Note: the PDK is modified. The flow below ran on IHP SG13G2 with a modified .lib file, in which the cells' delays, pin capacitances and power were randomly rescaled. The results are therefore not those of the original IHP SG13G2. The other PDK files (.lef, .gds, wire RC) are unchanged.

[src/rtl/booth_multiplier_n.sv]
// Sequential radix-2 Booth multiplier: IDLE/RUN/DONE FSM, one Booth step per clock, WIDTH+1 steps.
// Define BOOTH_SIGNED_MODE_EN to honour signed_mode; otherwise operands are always two's complement.
module booth_multiplier_n #(
  parameter int WIDTH = 8
) (
  input  logic                 clk,
  input  logic                 rst,
  input  logic                 en,
  input  logic [WIDTH-1:0]     A,
  input  logic [WIDTH-1:0]     B,
  input  logic                 signed_mode,
  output logic [2*WIDTH-1:0]   Output,
  output logic                 ready
);

  localparam int XW = WIDTH + 1;
  localparam int CW = $clog2(WIDTH + 2);

  typedef enum logic [1:0] {IDLE, RUN, DONE} state_t;

  state_t              state_q, state_d;
  logic [XW-1:0]       mcand_q, mcand_d;
  logic [XW-1:0]       acc_q, acc_d;
  logic [XW-1:0]       mq_q, mq_d;
  logic                qm1_q, qm1_d;
  logic [CW-1:0]       cnt_q, cnt_d;
  logic [2*WIDTH-1:0]  out_q, out_d;
  logic                ready_q, ready_d;

  logic                sm_eff;
  logic [XW-1:0]       a_ext, b_ext;
  logic [XW-1:0]       acc_sum;
  logic [XW-1:0]       acc_sh, mq_sh;
  logic                qm1_sh;

`ifdef BOOTH_SIGNED_MODE_EN
  assign sm_eff = signed_mode;
`else
  assign sm_eff = signed_mode | 1'b1;
`endif

  always_comb begin
    a_ext = {sm_eff & A[WIDTH-1], A};
    b_ext = {sm_eff & B[WIDTH-1], B};

    // One Booth step: add/subtract per (q0, q-1), then arithmetic shift of {acc, q, q-1}
    case ({mq_q[0], qm1_q})
      2'b01:   acc_sum = acc_q + mcand_q;
      2'b10:   acc_sum = acc_q - mcand_q;
      default: acc_sum = acc_q;
    endcase
    {acc_sh, mq_sh, qm1_sh} = {acc_sum[XW-1], acc_sum, mq_q};

    state_d = state_q;
    mcand_d = mcand_q;
    acc_d   = acc_q;
    mq_d    = mq_q;
    qm1_d   = qm1_q;
    cnt_d   = cnt_q;
    out_d   = out_q;
    ready_d = ready_q;

    case (state_q)
      IDLE: begin
        if (en) begin
          mcand_d = a_ext;
          mq_d    = b_ext;
          acc_d   = '0;
          qm1_d   = 1'b0;
          cnt_d   = '0;
          state_d = RUN;
        end
      end
      RUN: begin
        acc_d = acc_sh;
        mq_d  = mq_sh;
        qm1_d = qm1_sh;
        cnt_d = cnt_q + CW'(1);
        if (cnt_q == CW'(WIDTH)) begin
          out_d   = {acc_sh[WIDTH-2:0], mq_sh};
          ready_d = 1'b1;
          state_d = DONE;
        end
      end
      DONE: begin
        if (!en) begin
          ready_d = 1'b0;
          state_d = IDLE;
        end
      end
      default: begin
        ready_d = 1'b0;
        state_d = IDLE;
      end
    endcase
  end

  always_ff @(posedge clk) begin
    if (rst) begin
      state_q <= IDLE;
      mcand_q <= '0;
      acc_q   <= '0;
      mq_q    <= '0;
      qm1_q   <= 1'b0;
      cnt_q   <= '0;
      out_q   <= '0;
      ready_q <= 1'b0;
    end else begin
      state_q <= state_d;
      mcand_q <= mcand_d;
      acc_q   <= acc_d;
      mq_q    <= mq_d;
      qm1_q   <= qm1_d;
      cnt_q   <= cnt_d;
      out_q   <= out_d;
      ready_q <= ready_d;
    end
  end

  assign Output = out_q;
  assign ready  = ready_q;

endmodule

[config.mk]
export PLATFORM = ihp-sg13g2
export DESIGN_NAME = booth_multiplier_n
export DESIGN_NICKNAME = d
export VERILOG_FILES = /design/src/rtl/booth_multiplier_n.sv
export SDC_FILE = /design/constraint.sdc
export NUM_CORES = 1
export LEC_CHECK = 0
export BUFFER_PORTS_ARGS = -buffer_cell sg13g2_buf_2
export CAP_MARGIN = 20
export CORE_MARGIN = 18
export CORE_UTILIZATION = 50
export CTS_CLUSTER_DIAMETER = 200
export DETAILED_ROUTE_END_ITERATION = 12
export HOLD_SLACK_MARGIN = 0.05
export LIB_FILES = /design/modified/sg13g2_stdcell_typ_1p20V_25C.lib
export PLACE_DENSITY = 0.81
export SYNTH_ARGS = -nofsm -noshare
export SYNTH_HDL_FRONTEND = slang
export SYNTH_SLANG_ARGS = --single-unit
[constraint.sdc]
create_clock -name clk -period 3.1 [get_ports clk]
set_input_delay 0.155 -clock clk [delete_from_list [all_inputs] [get_ports clk]]
set_output_delay 0.155 -clock clk [all_outputs]
set_load 0.1 [all_outputs]
[ihp-sg13g2_excerpts/config.mk]
# Some lines of ihp-sg13g2/config.mk
# A value set with ?= is a default, which the design's own settings replace.
export DONT_USE_CELLS += \
sg13g2_lgcp_1 \
sg13g2_sighold \
sg13g2_slgcp_1 \
sg13g2_dfrbp_2
export IO_PLACER_V ?= Metal2
export IO_PLACER_H ?= Metal3
export CORE_MARGIN ?= 17.5
export PLACE_DENSITY ?= 0.65
export MIN_ROUTING_LAYER    ?= Metal2
export MAX_ROUTING_LAYER    ?= Metal5
[ihp-sg13g2_excerpts/tech.lef]
# Some lines of ihp-sg13g2/lef/sg13g2_tech.lef
LAYER Metal1
  TYPE ROUTING ;
  DIRECTION HORIZONTAL ;
  PITCH 0.42 ;
  WIDTH 0.16 ;
END Metal1
LAYER Metal2
  TYPE ROUTING ;
  DIRECTION VERTICAL ;
  PITCH 0.48 ;
  WIDTH 0.20 ;
END Metal2
LAYER Metal3
  TYPE ROUTING ;
  DIRECTION HORIZONTAL ;
  PITCH 0.42 ;
  WIDTH 0.20 ;
END Metal3
LAYER Metal4
  TYPE ROUTING ;
  DIRECTION VERTICAL ;
  PITCH 0.48 ;
  WIDTH 0.20 ;
END Metal4
LAYER Metal5
  TYPE ROUTING ;
  DIRECTION HORIZONTAL ;
  PITCH 0.42 ;
  WIDTH 0.20 ;
END Metal5
# Some lines of ihp-sg13g2/lef/sg13g2_stdcell.lef
SITE CoreSite
  CLASS CORE ;
  SIZE 0.48 BY 3.78 ;
END CoreSite
[ihp-sg13g2_excerpts/setRC.tcl]
# Some lines of ihp-sg13g2/setRC.tcl
# Resistance in kohm and capacitance in pF, per um of wire. Final timing uses extracted values instead.
set_layer_rc -layer Metal2 -resistance 2.53519E-03 -capacitance 1.69121E-04
set_layer_rc -layer Metal3 -resistance 1.54329E-03 -capacitance 1.82832E-04
set_layer_rc -layer Metal4 -resistance 6.31424E-04 -capacitance 1.66454E-04
set_layer_rc -layer Metal5 -resistance 6.84051E-04 -capacitance 8.57431E-05
set_wire_rc -signal -resistance 2.07259E-03 -capacitance 1.73072E-04
set_wire_rc -clock -resistance 2.48603E-03 -capacitance 1.44812E-04
[ihp-sg13g2_excerpts/modified/cells.lib]
/* Modified .lib (not the original IHP SG13G2 values) */
/* An excerpt, not the whole library; the values are the modified ones that the flow read. It holds,
   for a selection of cell families, the type with the most total area after synthesis (run 1). Some
   cells of the worst setup path after synthesis (run 1) are included. Some of that path's arcs have
   their delay table, with only the index points near the path's slews and loads. Where several
   tables fit an arc's edges, the slowest sets its delay; tables that set no delay on this path are
   left out. Further tables are examples, with their first few index points only. Everything else is
   left out. */
/* /design/modified/sg13g2_stdcell_typ_1p20V_25C.lib (modified) */
library (sg13g2_stdcell_typ_1p20V_25C) {
  delay_model : table_lookup;
  capacitive_load_unit (1,pf);
  leakage_power_unit : "1pW";
  time_unit : "1ns";
  voltage_unit : "1V";
  input_threshold_pct_fall : 50;
  input_threshold_pct_rise : 50;
  nom_voltage : 1.2;
  output_threshold_pct_fall : 50;
  output_threshold_pct_rise : 50;
  slew_lower_threshold_pct_fall : 20;
  slew_lower_threshold_pct_rise : 20;
  slew_upper_threshold_pct_fall : 80;
  slew_upper_threshold_pct_rise : 80;
  power_lut_template (POWER_7x7ds1) {
    variable_1 : input_transition_time;
    variable_2 : total_output_net_capacitance;
  }
  lu_table_template (TIMING_DELAY_7x7ds1) {
    variable_1 : input_net_transition;
    variable_2 : total_output_net_capacitance;
  }
  power_lut_template (passive_POWER_7x1ds1) {
    variable_1 : input_transition_time;
  }
  cell (sg13g2_a21oi_1) {
    area : 9.072;
    cell_leakage_power : 130.504;
    pin (Y) {
      direction : "output";
      function : "!((A1*A2)+B1)";
      internal_power () {
        related_pin : "B1";
        rise_power (POWER_7x7ds1) {
          index_1 ("0.0186, 0.0966, 0.174");
          index_2 ("0.001, 0.0234, 0.039");
          values ( \
            "0.00191816, 0.00230087, 0.00226557", \
            "0.00186732, 0.00208801, 0.00212909", \
            "0.00199903, 0.00202253, 0.00207343" \
          );
        }
      }
    }
    pin (A1) {
      direction : "input";
      capacitance : 0.00295364;
    }
    pin (A2) {
      direction : "input";
      capacitance : 0.0029885;
    }
    pin (B1) {
      direction : "input";
      capacitance : 0.00282072;
    }
  }
  cell (sg13g2_a221oi_1) {
    area : 14.5152;
    pin (Y) {
      direction : "output";
      function : "!((A1*A2)+(B1*B2)+C1)";
      timing () {
        related_pin : "A1";
        timing_sense : negative_unate;
        timing_type : combinational;
        when : "(A2 * B1 * !B2 * !C1)";
        cell_rise (TIMING_DELAY_7x7ds1) {
          index_1 ("0.0186, 0.0966");
          index_2 ("0.001, 0.0234");
          values ( \
            "0.0715493, 0.205925", \
            "0.0905418, 0.226326" \
          );
        }
      }
    }
    pin (A1) {
      direction : "input";
      capacitance : 0.00290722;
    }
    pin (A2) {
      direction : "input";
      capacitance : 0.00294242;
    }
    pin (B1) {
      direction : "input";
      capacitance : 0.00286604;
    }
    pin (B2) {
      direction : "input";
      capacitance : 0.00296018;
    }
    pin (C1) {
      direction : "input";
      capacitance : 0.00279878;
    }
  }
  cell (sg13g2_and2_1) {
    area : 9.072;
    cell_leakage_power : 231.185;
    pin (X) {
      direction : "output";
      function : "(A*B)";
      timing () {
        related_pin : "A";
        timing_sense : positive_unate;
        timing_type : combinational;
        cell_rise (TIMING_DELAY_7x7ds1) {
          index_1 ("0.0186, 0.0966, 0.174");
          index_2 ("0.001, 0.0234");
          values ( \
            "0.0464082, 0.0945574", \
            "0.068941, 0.117772", \
            "0.0837277, 0.133136" \
          );
        }
      }
    }
    pin (A) {
      direction : "input";
      capacitance : 0.00266969;
    }
    pin (B) {
      direction : "input";
      capacitance : 0.00266293;
    }
  }
  cell (sg13g2_buf_1) {
    area : 7.2576;
    cell_leakage_power : 124.658;
    pin (X) {
      direction : "output";
      function : "A";
    }
    pin (A) {
      direction : "input";
      capacitance : 0.00172018;
    }
  }
  cell (sg13g2_buf_8) {
    area : 23.5872;
    pin (X) {
      direction : "output";
      function : "A";
      timing () {
        related_pin : "A";
        timing_sense : positive_unate;
        timing_type : combinational;
        cell_rise (TIMING_DELAY_7x7ds1) {
          index_1 ("0.0186, 0.0966");
          index_2 ("0.001, 0.1872, 0.312");
          values ( \
            "0.0284939, 0.0656426, 0.0880148", \
            "0.047776, 0.0855245, 0.107821" \
          );
        }
      }
    }
    pin (A) {
      direction : "input";
      capacitance : 0.00650999;
    }
  }
  cell (sg13g2_dfrbpq_1) {
    area : 48.9888;
    cell_leakage_power : 1112.92;
    pin (Q) {
      direction : "output";
      function : "IQ";
      timing () {
        related_pin : "CLK";
        timing_sense : non_unate;
        timing_type : rising_edge;
        cell_rise (TIMING_DELAY_7x7ds1) {
          index_1 ("0.0186, 0.0966");
          index_2 ("0.001, 0.0234, 0.039");
          values ( \
            "0.090661, 0.128502, 0.153626", \
            "0.112452, 0.150627, 0.175818" \
          );
        }
      }
    }
    pin (CLK) {
      direction : "input";
      capacitance : 0.00235423;
      internal_power () {
        rise_power (passive_POWER_7x1ds1) {
          index_1 ("0.0186, 0.0966, 0.174");
          values ( \
            "0.0132562, 0.0127926, 0.0128243" \
          );
        }
      }
    }
    pin (D) {
      direction : "input";
      capacitance : 0.00120668;
    }
    pin (RESET_B) {
      direction : "input";
      capacitance : 0.00432366;
    }
    ff (IQ,IQN) {
      clear : "RESET_B'";
      clocked_on : "CLK";
      next_state : "D";
    }
  }
  cell (sg13g2_inv_1) {
    area : 5.4432;
    cell_leakage_power : 75.6038;
    pin (Y) {
      direction : "output";
      function : "!(A)";
      timing () {
        related_pin : "A";
        timing_sense : negative_unate;
        timing_type : combinational;
        cell_rise (TIMING_DELAY_7x7ds1) {
          index_1 ("0.0186, 0.0966");
          index_2 ("0.001, 0.0234, 0.039");
          values ( \
            "0.0168631, 0.0696155, 0.105072", \
            "0.0326634, 0.104451, 0.14132" \
          );
        }
      }
    }
    pin (A) {
      direction : "input";
      capacitance : 0.00215059;
    }
  }
  cell (sg13g2_nand2_1) {
    area : 7.2576;
    cell_leakage_power : 99.9321;
    pin (Y) {
      direction : "output";
      function : "!(A*B)";
      internal_power () {
        related_pin : "B";
        rise_power (POWER_7x7ds1) {
          index_1 ("0.0186, 0.0966");
          index_2 ("0.001, 0.0234, 0.039");
          values ( \
            "0.00166879, 0.00179501, 0.0017739", \
            "0.00153828, 0.00167855, 0.001683" \
          );
        }
      }
    }
    pin (A) {
      direction : "input";
      capacitance : 0.00279935;
    }
    pin (B) {
      direction : "input";
      capacitance : 0.00288878;
    }
  }
  cell (sg13g2_nand3_1) {
    area : 9.072;
    pin (Y) {
      direction : "output";
      function : "!(A*B*C)";
      timing () {
        related_pin : "A";
        timing_sense : negative_unate;
        timing_type : combinational;
        cell_fall (TIMING_DELAY_7x7ds1) {
          index_1 ("0.0186, 0.0966");
          index_2 ("0.001, 0.0234");
          values ( \
            "0.0316293, 0.129775", \
            "0.0499828, 0.156298" \
          );
        }
      }
    }
    pin (A) {
      direction : "input";
      capacitance : 0.00279338;
    }
    pin (B) {
      direction : "input";
      capacitance : 0.00291921;
    }
    pin (C) {
      direction : "input";
      capacitance : 0.00288979;
    }
  }
  cell (sg13g2_nor2_1) {
    area : 7.2576;
    cell_leakage_power : 170.822;
    pin (Y) {
      direction : "output";
      function : "!(A+B)";
      timing () {
        related_pin : "B";
        timing_sense : negative_unate;
        timing_type : combinational;
        cell_fall (TIMING_DELAY_7x7ds1) {
          index_1 ("0.0966, 0.174");
          index_2 ("0.001, 0.0234");
          values ( \
            "0.0393088, 0.109001", \
            "0.0496347, 0.140283" \
          );
        }
      }
    }
    pin (A) {
      direction : "input";
      capacitance : 0.00218929;
    }
    pin (B) {
      direction : "input";
      capacitance : 0.00210172;
    }
  }
  cell (sg13g2_o21ai_1) {
    area : 9.072;
    cell_leakage_power : 217.821;
    pin (Y) {
      direction : "output";
      function : "!((A1+A2)*B1)";
      timing () {
        related_pin : "A1";
        timing_sense : negative_unate;
        timing_type : combinational;
        cell_fall (TIMING_DELAY_7x7ds1) {
          index_1 ("0.0186, 0.0966, 0.174, 0.3294");
          index_2 ("0.001, 0.0234");
          values ( \
            "0.0329033, 0.100383", \
            "0.0519807, 0.125354", \
            "0.0638191, 0.146472", \
            "0.0791437, 0.18073" \
          );
        }
      }
    }
    pin (A1) {
      direction : "input";
      capacitance : 0.00313554;
    }
    pin (A2) {
      direction : "input";
      capacitance : 0.00310676;
    }
    pin (B1) {
      direction : "input";
      capacitance : 0.00298496;
    }
  }
  cell (sg13g2_or2_1) {
    area : 9.072;
    pin (X) {
      direction : "output";
      function : "(A+B)";
      timing () {
        related_pin : "B";
        timing_sense : positive_unate;
        timing_type : combinational;
        cell_rise (TIMING_DELAY_7x7ds1) {
          index_1 ("0.0966, 0.174, 0.3294");
          index_2 ("0.001, 0.0234");
          values ( \
            "0.0535461, 0.0946659", \
            "0.0668317, 0.108474", \
            "0.0852016, 0.128995" \
          );
        }
      }
    }
    pin (A) {
      direction : "input";
      capacitance : 0.00224656;
    }
    pin (B) {
      direction : "input";
      capacitance : 0.00209038;
    }
  }
  cell (sg13g2_or3_1) {
    area : 12.7008;
    cell_leakage_power : 241.408;
    pin (X) {
      direction : "output";
      function : "(A+B+C)";
    }
    pin (A) {
      direction : "input";
      capacitance : 0.00236075;
    }
    pin (B) {
      direction : "input";
      capacitance : 0.00230014;
    }
    pin (C) {
      direction : "input";
      capacitance : 0.0021868;
    }
  }
  cell (sg13g2_tiehi) {
    area : 7.2576;
    cell_leakage_power : 78.3892;
    pin (L_HI) {
      direction : "output";
      function : "1";
    }
  }
  cell (sg13g2_xnor2_1) {
    area : 14.5152;
    cell_leakage_power : 344.738;
    pin (Y) {
      direction : "output";
      function : "!(A^B)";
      timing () {
        related_pin : "A";
        timing_sense : non_unate;
        timing_type : combinational;
        cell_rise (TIMING_DELAY_7x7ds1) {
          index_1 ("0.0186, 0.0966");
          index_2 ("0.001, 0.0234, 0.039");
          values ( \
            "0.0446048, 0.15286, 0.226605", \
            "0.067189, 0.179238, 0.253281" \
          );
        }
      }
    }
    pin (A) {
      direction : "input";
      capacitance : 0.00573423;
    }
    pin (B) {
      direction : "input";
      capacitance : 0.00519008;
    }
  }
}
The following results are with the modified .lib, not the original.
==> After elaboration in Yosys (flattened, before gate mapping) <==
Index checks and enable logic that the tools add are counted.
{ "totals": {"regBits": 50, "inputBits": 20, "output_inout_bits": 17, "elab_cells": 43} }
{ "classes": {"add_sub_neg": 3, "n_eq_ne": 8, "muxes": 16, "bitwise_logic": 1, "reduce_logical": 7} }
{ "op_table": {"columns": ["operator", "n"], "rows": [
  ["9-bit one-hot mux with 2 select lines", 3],
  ["9-bit 2-to-1 mux", 2],
  ["9-bit adder", 1],
  ["9-bit subtractor", 1],
  ["4-bit one-hot mux with 2 select lines", 1],
  ["2-bit 2-to-1 mux", 3],
  ["2-bit inequality test, second input constant", 3],
  ["2-bit one-hot mux with 3 select lines", 1],
  ["2-bit AND reduction", 3],
  ["3-bit AND reduction", 2],
  ["4-bit by 1-bit adder with 4-bit output, second input constant", 1],
  ["2-bit by 1-bit == test with 1-bit output, second input constant", 2],
  ["2-bit == test, second input constant", 2],
  ["4-bit == test, second input constant", 1],
  ["4-bit 2-to-1 mux", 1],
  ["1-bit 2-to-1 mux", 3],
  ["1-bit one-hot mux with 3 select lines", 1],
  ["2-bit zero test", 1],
  ["1-bit one-hot mux with 2 select lines", 1],
  ["2-bit nonzero test", 1],
  ["1-bit NOT", 1]
]} }

==> Logic depth before layout (Yosys ltp) <==
Gate-level depths: netlist (run 1).
{ "logic_depth": {"depth_word": 3, "depth_mapped": 11, "depth_no_buf": 10} }

==> Least setup slack after synthesis (run 1) <==
Ideal clock, no wire load.
{ "synth_path": {"path_type": "register -> register", "startpoint": "register qm1_q", "endpoint": "register acc_q[6]", "setup_time_ns": 0.070, "t_arrival_ns": 1.062, "t_required_ns": 3.030, "setup_slack_ns": 1.968, "path_stages_with_launch": 12, "n_path_buf": 1, "period_less_slack_ns": 1.132, "cell_sequence": "dfrbpq_1 > nand2b_1 > buf_8 > a21o_1 > nand3_1 > a221oi_1 > nor2_1 > a221oi_1 > or2_1 > o21ai_1 > nor4_2 > o21ai_1"} }
{ "synth_between": {"elab_chain_cells": 3, "word_cells_on_any_way": 4, "classes_between": "2 x eq/ne; 2 x mux"} }
{ "synth_lines": {"columns": ["item", "line", "source"], "rows": [
  ["start: declaration", "25", "logic qm1_q, qm1_d;"],
  ["start signal: assignment", "113", "qm1_q <= qm1_d;"],
  ["2-bit == test or 2-bit by 1-bit == test with 1-bit output (tied branches)", "47", "case ({mq_q[0], qm1_q})"],
  ["9-bit one-hot mux with 2 select lines *", "47", null],
  ["9-bit one-hot mux with 2 select lines *", "63", "case (state_q)"],
  ["end signal: assignment", "102", "acc_q <= '0;"],
  ["end signal: assignment", "111", "acc_q <= acc_d;"],
  ["end: declaration", "23", "logic [XW-1:0] acc_q, acc_d;"]
]} }
Every way passes the cells marked *; elsewhere a longest branch is shown, timed or not.
A chain may end at the register's enable or synchronous reset.

==> Worst setup path in the final report (run 1) <==
{ "layout_path": {"startpoint": "register qm1_q", "endpoint": "register out_q[15] (netlist: Output[15])"} }
{ "layout_between": {"elab_chain_cells": 2, "word_cells_on_any_way": 3, "classes_between": "2 x eq/ne; 1 x mux"} }
{ "layout_lines": {"columns": ["item", "line", "source"], "rows": [
  ["2-bit == test or 2-bit by 1-bit == test with 1-bit output (tied branches)", "47", null],
  ["9-bit one-hot mux with 2 select lines *", "47", null],
  ["end signal: assignment", "115", "out_q <= out_d;"],
  ["end: declaration", "27", "logic [2*WIDTH-1:0] out_q, out_d;"]
]} }
Marks and branches as above.

==> Use of the excerpt's cells after synthesis (run 1) <==
{ "synth_cells_by_type": {"columns": ["lib_cell", "n", "area_um2"], "rows": [
  ["dfrbpq_1", 49, 2400.5],
  ["nand2_1", 59, 428.2],
  ["a21oi_1", 35, 317.5],
  ["nor2_1", 40, 290.3],
  ["o21ai_1", 23, 208.7],
  ["a221oi_1", 13, 188.7],
  ["xnor2_1", 11, 159.7],
  ["nand3_1", 15, 136.1],
  ["buf_1", 17, 123.4],
  ["inv_1", 18, 98.0],
  ["buf_8", 2, 47.2],
  ["and2_1", 5, 45.4],
  ["or3_1", 3, 38.1],
  ["or2_1", 2, 18.1],
  ["tiehi", 1, 7.3],
  ["types not in the excerpt (17)", 61, 689.1],
  ["total", 354, 5196.0]
]} }

==> Cell delays on the worst setup path before layout (run 1) <==
Ideal clock, no wire load.
{ "synth_launch": {"path_type": "register -> register", "launch_clk_at_ns": 0.0000} }
{ "synth_path_arcs": {"columns": ["lib_cell", "pins", "edge_in_out", "in_slew_ns", "fanout", "output_load_pF", "cell_delay_ns"], "rows": [
  ["dfrbpq_1", "CLK to Q", "rise to rise", 0.0000, 6, 0.0161, 0.1109],
  ["nand2b_1", "A_N to Y", "rise to rise", 0.0436, 1, 0.0066, 0.0570],
  ["buf_8", "A to X", "rise to rise", 0.0312, 9, 0.0267, 0.0368],
  ["a21o_1", "A2 to X", "rise to rise", 0.0139, 1, 0.0028, 0.0593],
  ["nand3_1", "A to Y", "rise to fall", 0.0186, 6, 0.0198, 0.1142],
  ["a221oi_1", "B2 to Y", "fall to rise", 0.1317, 4, 0.0088, 0.1455],
  ["nor2_1", "B to Y", "rise to fall", 0.1230, 1, 0.0029, 0.0495],
  ["a221oi_1", "A1 to Y", "fall to rise", 0.0329, 6, 0.0180, 0.1772],
  ["or2_1", "B to X", "rise to rise", 0.1943, 2, 0.0065, 0.0795],
  ["o21ai_1", "A1 to Y", "rise to fall", 0.0264, 1, 0.0042, 0.0445],
  ["nor4_2", "A to Y", "fall to rise", 0.0323, 2, 0.0062, 0.1334],
  ["o21ai_1", "A1 to Y", "rise to fall", 0.1063, 1, 0.0012, 0.0542]
]} }
{ "synth_path_end": {"t_arrival_ns": 1.0619, "t_required_ns": 3.0303, "setup_slack_ns": 1.9685} }

The following results are with the modified .lib, not the original.
==> metrics.md, run 1 <==
| Metric | Value |
|---|---|
| Status | `finished clean` |
| Worst hold margin | `~0.15 ns` |
| Pre-CTS WS | `1.67 ns` |
| Root Buffer | `buf_4` |
| Reg-to-reg startpoint | `qm1_q` |
| RSZ-0062 raised after global routing | `false` |
| Clock skew | `between 0.002 and 0.003 ns` |
| Detailed placement HPWL | `about 7.5 mm` |
| Vias post-DR | `2701` |
| Fraction of layout cells with a size suffix above 1 | `between 10 and 15%` |
| CP Class | `flip-flop to flip-flop` |
| Drt via density | `around 6` |
| Reg2Reg Depth | `11` |
| Fin. max-slew vios | `0` |
| Minimum clock period | `1.47 ns` |
| Number of remaining DRC errors | `0` |
| Crit path required time | `3.13 ns` |
| N_diodes | `0` |
| Min-Delay Startpoint | `A[5]` |
| CTS tree | `done` |
| Seq/Total Area, Yosys | `46.2%` |
| Final Routed Wirelength | `approximately 9.5 mm` |
| Most frequent cells in the layout | `nand2_1, dfrbpq_1, tiehi, nor2_1` |
| Top cell type's share of synthesized area | `46.2%` |
| Max-cap violations | `0` |
| PortBufs | `35` |
| Final period utilization | `between 40% and 50%` |
| Largest net degree at the start of global routing | `9` |
| PostCTS Resize Cnt | `0` |
| Die extent in x | `between 100 and 150 um` |
| GP Congestion | `0.467` |
| Final Hold Viols | `0` |
| Worst hold path depth | `3` |
| Fmax | `around 0.68 GHz` |
| Tot GR Track Use | `7.05%` |
| Clk buf depth | `2` |
| Worst-path clk slew | `0.02 ns` |
| Total negative slack | `0 ns` |
| Layout area overhead | `15.1%` |
| Arrival time worst endpoint | `between 1.5 and 2 ns` |
| CP max FO | `6` |
| Setup Fix Bufs, Post-CTS | `0` |
| Worst hold endpoint | `mcand_q[5]` |
| Synth Warn # | `1` |
| DRT antenna net count | `0` |
| Initial core utilization | `a little over half` |
| Row cnt | `26` |
| Total grt overflow | `0` |
| Flops & latches, synth | `slightly below 50` |
| Nets | `between 400 and 500` |
| P_leak | `around 390 nW` |
| Synth Area per Inst | `14.7 sq um` |
| Routed WL per cell | `around 21 um` |
| Pwr/cell area | `roughly 250 nW/um^2` |
| Peak VDD IR | `approximately 0.0036 V` |
| # setup viols final | `0` |
| FF-to-FF setup slack | `around 1.6 ns` |
| Max-fanout violation count | `0` |
| Initial drt markers | `208` |
| DIE AREA | `around 19000 sq um` |
| Worst setup SP type | `flip-flop` |
| Slew of the pin with the lowest slew margin | `0.324 ns` |
| Htree depth | `3` |
| Count of cell types in the netlist | `32` |
| Ports | `37` |
| Hold buffers post-CTS | `0` |
| Num CTS Buffers | `9` |
| Area leader, netlist | `dfrbpq_1` |
| Initial antenna violation count | `0` |
| Crit end category | `flip-flop` |
| Worst skew pair latency | `~0.10 ns` |
| Worst Hold Class | `input port to flip-flop` |
| TritonRoute pass-1 iters | `4` |
| Die H | `about 140 um` |
| Syn Std Cell Area | `approximately 5200 sq um` |
| Global-route wire length before repair | `approximately 16 mm` |
| Setup slack after layout | `around 1.6 ns` |
| Slew HR | `87.1%` |
| Most common cell after layout, fill and taps aside | `nand2_1` |
| Core ar. | `about 10000 sq um` |
| N_taps | `0` |
| Total clock sinks | `49` |
| Reg-to-reg endpoint | `Output[15]` |
| Top cells by area, synth | `dfrbpq_1, nand2_1, a21oi_1` |
| Vias in the first global route | `2641` |
| Syn Inst Count | `approximately 350` |
[metrics by stage]
| step | std cells | power, mW | utilization [%] | area (sq um) |
|---|---|---|---|---|
| finish | 452 | 1.50 | 60.1 | 5980 |
| global placement | 436 | 1.26 | 58.4 | 5810 |
| detailed placement | 436 | 1.27 | 58.4 | 5810 |
| CTS | 452 | 1.51 | 60.1 | 5980 |
| global route | 452 | 1.56 | 60.1 | 5980 |
| floorplan | 402 | 1.23 | - | 5540 |
[kinds of logic after synthesis]
family	Yosys count	synth area share [%]
buffers and inverters	39	5.62
other	1	0.140
AND/OR/NAND/NOR	165	27.1
flip-flops	49	46.2
XOR/XNOR	14	3.91
AO/OA/AOI/OAI	86	17.0
[power by group]
group	switching, mW	internal [mW]	total (mW)
Sequential	0.0133	1.07	1.08
Combinational	0.120	0.0696	0.190
Clock	0.131	0.102	0.233
Total	0.264	1.24	1.50
[worst max-delay path by stage]
stage | start | endpoint | slack, ns | cells after the start
2_1_floorplan | qm1_q | acc_q[6] | 1.97 | 11
3_3_place_gp | qm1_q | acc_q[6] | 1.75 | 11
4_1_cts | qm1_q | Output[15] | 1.66 | 11
5_1_grt | qm1_q | Output[15] | 1.49 | 11
3_5_place_dp | qm1_q | Output[15] | 1.67 | 11
6_report | qm1_q | Output[15] | 1.63 | 11
[synth_stat cells (all sizes together)]
| cell | number |
|---|---|
| a21o | 4 |
| a21oi | 35 |
| a221oi | 13 |
| a22oi | 11 |
| and2 | 5 |
| and4 | 1 |
| buf | 21 |
| dfrbpq | 49 |
| inv | 18 |
| nand2 | 59 |
| nand2b | 6 |
| nand3 | 15 |
| nand3b | 3 |
| nand4 | 2 |
| nor2 | 41 |
| nor2b | 8 |
| nor3 | 14 |
| nor4 | 4 |
| o21ai | 23 |
| or2 | 2 |
| or3 | 3 |
| or4 | 2 |
| tiehi | 1 |
| xnor2 | 11 |
| xor2 | 3 |
[state kept, by name, indices dropped and copies added, names as in the netlist]
register	count
Output	16
acc_q	8
cnt_q	4
mcand_q	8
mq_q	9
qm1_q	1
ready	1
state_q	2
[worst max-delay path, cell delays in order, from the launching register on]
cell	delay, ns
dfrbpq_1	0.13
nand2b_1	0.08
buf_1	0.07
a21o_1	0.08
nand3_1	0.17
a221oi_1	0.21
nor2_1	0.07
a221oi_1	0.23
nor2_2	0.09
and4_1	0.07
nor4_2	0.14
a21oi_1	0.06
[per-layer routing]
| metal | GRT usage, % | wire (um) |
|---|---|---|
| Metal5 | 0 | 24 |
| Metal4 | 0.292 | 413 |
| Metal3 | 9.87 | 3750 |
| Metal2 | 19.3 | 5350 |
[cell type report]
type / instances / area [sq um]
flip-flops and latches: 49 / 2400
clock inverters: 7 / 38.1
inverters: 18 / 98.0
repair buffers: 55 / 463
fillers: 551 / 3970
tie cells: 49 / 356
clock buffers: 9 / 131
multi-input cells: 265 / 2500
(Power assumes the default switching activity.)
==> inputs of run 2 (changes only) <==
--- a/config.mk
+++ b/config.mk
@@ -13,7 +13,7 @@
 export DETAILED_ROUTE_END_ITERATION = 12
 export HOLD_SLACK_MARGIN = 0.05
 export LIB_FILES = /design/modified/sg13g2_stdcell_typ_1p20V_25C.lib
-export PLACE_DENSITY = 0.81
+export PLACE_DENSITY = 0.84
 export SYNTH_ARGS = -nofsm -noshare
 export SYNTH_HDL_FRONTEND = slang
 export SYNTH_SLANG_ARGS = --single-unit
==> constraint.sdc (replaced) <==
create_clock -name clk -period 1.3 [get_ports clk]
set_input_delay 0.065 -clock clk [delete_from_list [all_inputs] [get_ports clk]]
set_output_delay 0.065 -clock clk [all_outputs]
set_load 0.1 [all_outputs]
The following results are with the modified .lib, not the original.
==> run 2 against run 1 <==
Cell area rose by 2.4%; worst setup slack got worse by 1.5 ns; combinational power rose to 2.6 times the previous value; critical path type unchanged; global-route usage rose by 0.16 points; largest cell class unchanged; routed wire length rose by 2.5%; critical path depth rose by 1.
==> metrics.md, run 2 (synthesis results as in run 1) <==
| Metric | Value |
|---|---|
| Initial antenna violation count | `0 (unchanged)` |
| Die extent in x | `138 um (unchanged)` |
| Fin. max-slew vios | `0 (unchanged)` |
| CP Launch Point | `mq_q[0]` |
| Final Routed Wirelength | `9.78 mm (+2.5%)` |
| Routed WL per cell | `20.8 um (-1.3%)` |
| Vias post-DR | `2745 (+1.6%)` |
| Crit end category | `flip-flop` |
| Detailed placement HPWL | `7.57 mm (+1.1%)` |
| Worst Hold Class | `input port to flip-flop` |
| Metal4 wire length | `476 um (+15%)` |
| Status | `finished clean` |
| Worst setup SP type | `flip-flop` |
| Initial core utilization | `52.2% (unchanged)` |
| Slew of the pin with the lowest slew margin | `0.286 ns (-0.0386 ns)` |
| Post-Layout Cell Count | `469 (+3.8%)` |
| Row cnt | `26 (unchanged)` |
| Peak VDD IR | `0.00550 V (+51%)` |
| Max-cap violations | `0 (unchanged)` |
| Final period utilization | `93.0% (+45 points)` |
| Tot GR Track Use | `7.21% (+0.16 points)` |
| Reg2Reg Depth | `12 (+1)` |
| Most common cell after layout, fill and taps aside | `nand2_1` |
| N_diodes | `0 (unchanged)` |
| Initial drt markers | `215 (+3.4%)` |
| Total grt overflow | `0 (unchanged)` |
| CTS tree | `done` |
| Most frequent cells in the layout | `nand2_1, dfrbpq_1, tiehi, nor2_1, buf_2` |
| Clk buf depth | `2 (unchanged)` |
| Largest net degree at the start of global routing | `9 (unchanged)` |
| Minimum clock period | `1.21 ns (-0.265 ns)` |
| DRT antenna net count | `0 (unchanged)` |
| Fraction of layout cells with a size suffix above 1 | `11.7% (+0.67 points)` |
| Clock skew | `0.00372 ns (+0.000877 ns)` |
| CP max FO | `6 (unchanged)` |
| RSZ-0062 raised after global routing | `false` |
| N_taps | `0 (unchanged)` |
| Worst skew pair latency | `0.11 ns (about the same)` |
| Arrival time worst endpoint | `1.25 ns (-0.26 ns)` |
| CP Class | `flip-flop to flip-flop` |
| TritonRoute pass-1 iters | `4 (unchanged)` |
| Number of remaining DRC errors | `0 (unchanged)` |
| Total negative slack | `0 ns (unchanged)` |
| Worst hold path depth | `3 (unchanged)` |
| Reg-to-reg endpoint | `Output[15]` |
| PortBufs | `35 (unchanged)` |
| Filler cell count | `552 (+0.18%)` |
| Final Hold Viols | `0 (unchanged)` |
| Total clock sinks | `49 (unchanged)` |
| DIE AREA | `19000 sq um (unchanged)` |
| P_leak | `371 nW (-3.5%)` |
| Core ar. | `9950 sq um (unchanged)` |
| Die H | `138 um (unchanged)` |
| Max-fanout violation count | `0 (unchanged)` |
| Global-route wire length before repair | `16.0 mm (+1.6%)` |
| GP Congestion | `0.467 (about the same)` |
| Htree depth | `3 (unchanged)` |
| Slew HR | `88.6% (+1.5 points)` |
| # setup viols final | `0 (unchanged)` |
| Root Buffer | `buf_4` |
| Worst-path clk slew | `0.02 ns (about the same)` |
| Fmax | `0.827 GHz (+22%)` |
| Crit path required time | `1.34 ns (-1.79 ns)` |
| Ports | `37 (unchanged)` |
| Drt via density | `5.85 (-2.1%)` |
| Nets | `484 (+3.6%)` |
| Placed cells | `446 (+2.3%)` |
| Reg-to-reg startpoint | `mq_q[0]` |
| WL Metal3 | `3.69 mm (-1.5%)` |
| Num CTS Buffers | `9 (unchanged)` |
| CP endpoint | `Output[15]` |
| Vias in the first global route | `2635 (-0.23%)` |
| Metal2 WL | `5.61 mm (+4.7%)` |
| Pwr/cell area | `591 nW/um^2 (+140%)` |
| Layout area overhead | `17.9%` |
| FF-to-FF setup slack | `0.09 ns (-1.53 ns)` |
| Max reg flops | `16 (unchanged)` |
[run 2: cell count changes in the layout (fill, tap and decap cells not counted), sizes merged]
cell         before  now
buf              64   80
dlygate4sd3       0    1
[run 2: metrics by stage]
step / hold slack (ns) / total power, mW / cell area (sq um) / utilization, % / setup WS [ns]
3_3_place_gp: 0.159 / 3.02 / 5890 / 59.1 / 0.106
6_report: 0.0565 / 3.62 / 6130 / 61.5 / 0.0910
4_1_cts: 0.0547 / 3.60 / 6070 / 61.0 / 0.0712
3_5_place_dp: 0.160 / 3.04 / 5890 / 59.1 / 0.0770
5_1_grt: 0.0549 / 3.76 / 6130 / 61.5 / 0.00345
2_1_floorplan: 0.128 / 2.93 / 5540 / - / 0.168
[run 2: worst min-delay path by stage]
| stage | from | to |
|---|---|---|
| 4_1_cts | A[4] | mcand_q[4] |
| 2_1_floorplan | A[0] | mcand_q[0] |
| 5_1_grt | A[4] | mcand_q[4] |
| 3_5_place_dp | rst | mq_q[4] |
| 3_3_place_gp | rst | Output[4] |
| 6_report | A[4] | mcand_q[4] |
[run 2: worst max-delay path, stage by stage, from the launching register on]
cell and delay [ns]:
dfrbpq_1 0.13, nand2b_1 0.13, buf_1 0.07, nand2_1 0.03, xnor2_1 0.11, nor2_1 0.05, a221oi_1 0.15, a221oi_1 0.08
buf_2 0.05, nor2_2 0.07, nor4_2 0.05, nor4_2 0.16, a21oi_1 0.06
[run 2: final cells by class]
type                            instances  area [sq um]  share of cell area, %
Timing Repair Buffer                   72           602                   9.83
Multi-Input combinational cell        265          2500                   40.8
Sequential cell                        49          2400                   39.2
Tie cell                               49           356                   5.81
Clock buffer                            9           131                   2.13
Clock inverter                          7          38.1                  0.622
Inverter                               18          98.0                   1.60
[run 2: where the power goes]
group	internal, mW	total, mW	switching (mW)
registers	2.54	2.57	0.0317
clock network	0.244	0.563	0.318
logic	0.191	0.485	0.294
total	2.98	3.62	0.644
[run 2: what timing repair did]
item,4_1_cts,5_1_grt
setup buffers,0,6
resized for setup,0,1
hold buffers,1,0
endpoints found under the setup margin,0,6
endpoints found under the hold margin,3,0
[run 2: metal layers]
layer | share of wire (%) | track usage [%]
Metal5 | 0 | 0
Metal2 | 57 | 20.9
Metal4 | 4.9 | 0
Metal3 | 38 | 9.49
==> inputs of run 3 (changes only) <==
--- a/config.mk
+++ b/config.mk
@@ -5,6 +5,7 @@
 export SDC_FILE = /design/constraint.sdc
 export NUM_CORES = 1
 export LEC_CHECK = 0
+export ABC_AREA = 1
 export BUFFER_PORTS_ARGS = -buffer_cell sg13g2_buf_2
 export CAP_MARGIN = 20
 export CORE_MARGIN = 18
@@ -13,7 +14,7 @@
 export DETAILED_ROUTE_END_ITERATION = 12
 export HOLD_SLACK_MARGIN = 0.05
 export LIB_FILES = /design/modified/sg13g2_stdcell_typ_1p20V_25C.lib
-export PLACE_DENSITY = 0.84
+export PLACE_DENSITY = 0.85
 export SYNTH_ARGS = -nofsm -noshare
 export SYNTH_HDL_FRONTEND = slang
 export SYNTH_SLANG_ARGS = --single-unit
The following results are with the modified .lib, not the original.
==> run 3 against run 2 <==
Clock power down 2%; register-to-register slack improved by 0.15 ns; critical path type unchanged; sequential cell count unchanged; largest power group unchanged; sequential power barely moved; critical path depth increased by 3; sequential share of layout area grew 3.8 points; fmax is 15% higher; total power fell by 3.3%; non-clock buffer count decreased by 17.
==> metrics.md, run 3 <==
| Metric | Value |
|---|---|
| Total power | `3.50 mW (-3.3%)` |
| Worst path max stage delay | `0.13 ns (-0.03 ns)` |
| Final Cell Area | `5580 sq um (-8.9%)` |
| Worst hold path depth | `3 (unchanged)` |
| Die H | `133 um (-3.6%)` |
| Synth top cells by count | `a21oi_1, dfrbpq_1, nand2_1, o21ai_1, inv_1` |
| Slowest cell on crit path | `dfrbpq_1` |
| Core ar. | `9120 sq um (-8.4%)` |
| Detailed placement HPWL | `6.72 mm (-11%)` |
| Hold buffers post-CTS | `1 (unchanged)` |
| Peak VDD IR | `0.00525 V (-4.5%)` |
| N_diodes | `0 (unchanged)` |
| Min-Delay Startpoint | `A[5]` |
| CTS tree | `done` |
| Crit path required time | `1.33 ns (about the same)` |
| Fmax | `0.949 GHz (+15%)` |
| Clock skew | `0.00237 ns (-0.00135 ns)` |
| DRT antenna net count | `0 (unchanged)` |
| Final Hold Viols | `0 (unchanged)` |
| Routed WL per cell | `20.3 um (-2.7%)` |
| Vias post-DR | `2231 (-19%)` |
| PostCTS Resize Cnt | `0 (unchanged)` |
| Final period utilization | `81.1% (-12 points)` |
| Max reg flops | `16 (unchanged)` |
| Tot GR Track Use | `6.90% (-0.32 points)` |
| Setup Fix Bufs, Post-CTS | `0 (unchanged)` |
| Initial drt markers | `158 (-27%)` |
| GP Congestion | `0.479 (+2.5%)` |
| RSZ-0062 raised after global routing | `false` |
| Clk buf depth | `2 (unchanged)` |
| Htree depth | `3 (unchanged)` |
| Reg2Reg Depth | `15 (+3)` |
| P_leak | `350 nW (-5.7%)` |
| Area post-placement | `5390 sq um (-8.4%)` |
| Initial antenna violation count | `0 (unchanged)` |
| Drt via density | `5.38 (-8.1%)` |
| Root Buffer | `buf_4` |
| PortBufs | `35 (unchanged)` |
| FF-to-FF setup slack | `0.25 ns (+0.15 ns)` |
| Worst setup SP type | `flip-flop` |
| Num CTS Buffers | `9 (unchanged)` |
| Row cnt | `25 (-3.8%)` |
| Final Util | `61.2% (-0.34 points)` |
| Initial core utilization | `51.6% (-0.56 points)` |
| Flops & latches, synth | `49 (unchanged)` |
| Total clock sinks | `49 (unchanged)` |
| Global-route wire length before repair | `13.7 mm (-14%)` |
| Filler cell count | `487 (-12%)` |
| Most frequent cells in the layout | `a21oi_1, dfrbpq_1, tiehi, nand2_1, o21ai_1` |
| Worst-path clk slew | `0.02 ns (about the same)` |
| Worst hold margin | `0.0627 ns (+0.00618 ns)` |
| Vias in the first global route | `2252 (-15%)` |
| Most used cell, CP | `nand2_2` |
| Largest net degree at the start of global routing | `9 (unchanged)` |
| CP Launch Point | `mcand_q[0]` |
| TritonRoute pass-1 iters | `4 (unchanged)` |
| Top-count cell post-synth | `a21oi_1` |
| Crit end category | `flip-flop` |
| Nets | `430 (-11%)` |
| Reg-to-reg startpoint | `mcand_q[0]` |
| Most common cell after layout, fill and taps aside | `a21oi_1` |
| Total grt overflow | `0 (unchanged)` |
| Die extent in x | `133 um (-3.6%)` |
| Area leader, netlist | `dfrbpq_1` |
| Ports | `37 (unchanged)` |
| Synth Warn # | `1 (unchanged)` |
| Minimum clock period | `1.05 ns (-0.155 ns)` |
| Fin. max-slew vios | `0 (unchanged)` |
| Top cells by area, synth | `dfrbpq_1, a21oi_1, o21ai_1` |
| N_taps | `0 (unchanged)` |
| Ys flop type | `dfrbpq_1` |
| Number of remaining DRC errors | `0 (unchanged)` |
| Top cell type's share of synthesized area | `51.0% (+4.8 points)` |
| Syn Inst Count | `310 (-12%)` |
| Slew of the pin with the lowest slew margin | `0.236 ns (-0.0501 ns)` |
| Pwr/cell area | `628 nW/um^2 (+6.1%)` |
| Synth Area per Inst | `15.2 sq um (+3.5%)` |
| CP Class | `flip-flop to flip-flop` |
| Layout area overhead | `18.5%` |
| Total negative slack | `0 ns (unchanged)` |
| Seq/Total Area, Yosys | `51.0% (+4.8 points)` |
| Worst-path cell chain | `inv_4 > nand2_2 > inv_2 > nand3_1 > nor2_2 > inv_2 > o21ai_1 > xnor2_1 > xnor2_1 > nand2_2 > nand2_2 > nand2_2 > nand3_1 > nand3_1 > a21oi_1` |
| Syn Std Cell Area | `4710 sq um (-9.4%)` |
| Arrival time worst endpoint | `1.09 ns (-0.16 ns)` |
| Count of cell types in the netlist | `25 (-22%)` |
| Final Routed Wirelength | `8.42 mm (-14%)` |
| Slew HR | `90.6% (+2.0 points)` |
| DIE AREA | `17700 sq um (-7.0%)` |
| Fraction of layout cells with a size suffix above 1 | `14.5% (+2.7 points)` |
| Worst skew pair latency | `0.10 ns (about the same)` |
| CP max FO | `5 (-1)` |
| Max-fanout violation count | `0 (unchanged)` |
| Worst Hold Class | `input port to flip-flop` |
| Status | `finished clean` |
| Max-cap violations | `0 (unchanged)` |
| # setup viols final | `0 (unchanged)` |
==> run 3: cell count changes in the layout (fill, tap and decap cells not counted), sizes merged, moves of 11 or more <==
cell | previous run | this run
a21oi | 35 | 50
inv | 25 | 42
buf | 80 | 63
nor2 | 41 | 12
nor3 | 14 | 2
o21ai | 23 | 38
nand2 | 59 | 48
==> run 3: cell type report <==
type	instances	area [sq um]	area share, %
clock buffer	9	131	2.34
inverter	35	214	3.84
timing repair buffer	55	472	8.46
tie	49	356	6.37
sequential	49	2400	43.0
multi-input combinational	211	1970	35.3
clock inverter	7	38.1	0.683
==> run 3: critical path: cells and delay by family (launching register included) <==
| family | cells | cell delay [ns] |
|---|---|---|
| flops | 1 | 0.13 |
| xor+xnor | 2 | 0.25 |
| compound gates | 2 | 0.14 |
| simple gates | 8 | 0.41 |
| buf+inv | 3 | 0.08 |
==> run 3: report_power, final <==
group	internal (mW)	switching, mW	total, mW
combinational	0.155	0.228	0.383
sequential	2.54	0.0298	2.57
clock	0.244	0.307	0.552
total	2.94	0.565	3.50
==> run 3: per-layer routing <==
layer   wire length [um]  global-route usage, %
Metal2              4930                   19.5
Metal3              3130                   9.05
Metal4               360                  0.430
Metal5                 0                      0
==> run 3: kinds of logic (layout without fill, tap and decap cells) <==
logic type,count (synthesis),count (layout),synth area share (%)
compound gates,99,99,20.0
simple gates,97,97,17.2
flops,49,49,51.0
buf+inv,49,106,7.05
xor+xnor,15,15,4.62
other cells,1,49,0.154
==> run 3: final timing paths <==
kind	endpoint
worst max-delay path	acc_q[6]
worst min-delay path	mcand_q[5]
worst max register to register	acc_q[6]
worst min register to register	cnt_q[3]
==> run 3: stage by stage <==
step | std cells | setup WS [ns]
after floorplan | 358 | 0.415
after global routing | 415 | 0.140
after global placement | 398 | 0.324
after detailed placement | 398 | 0.254
final | 415 | 0.246
after CTS | 415 | 0.245
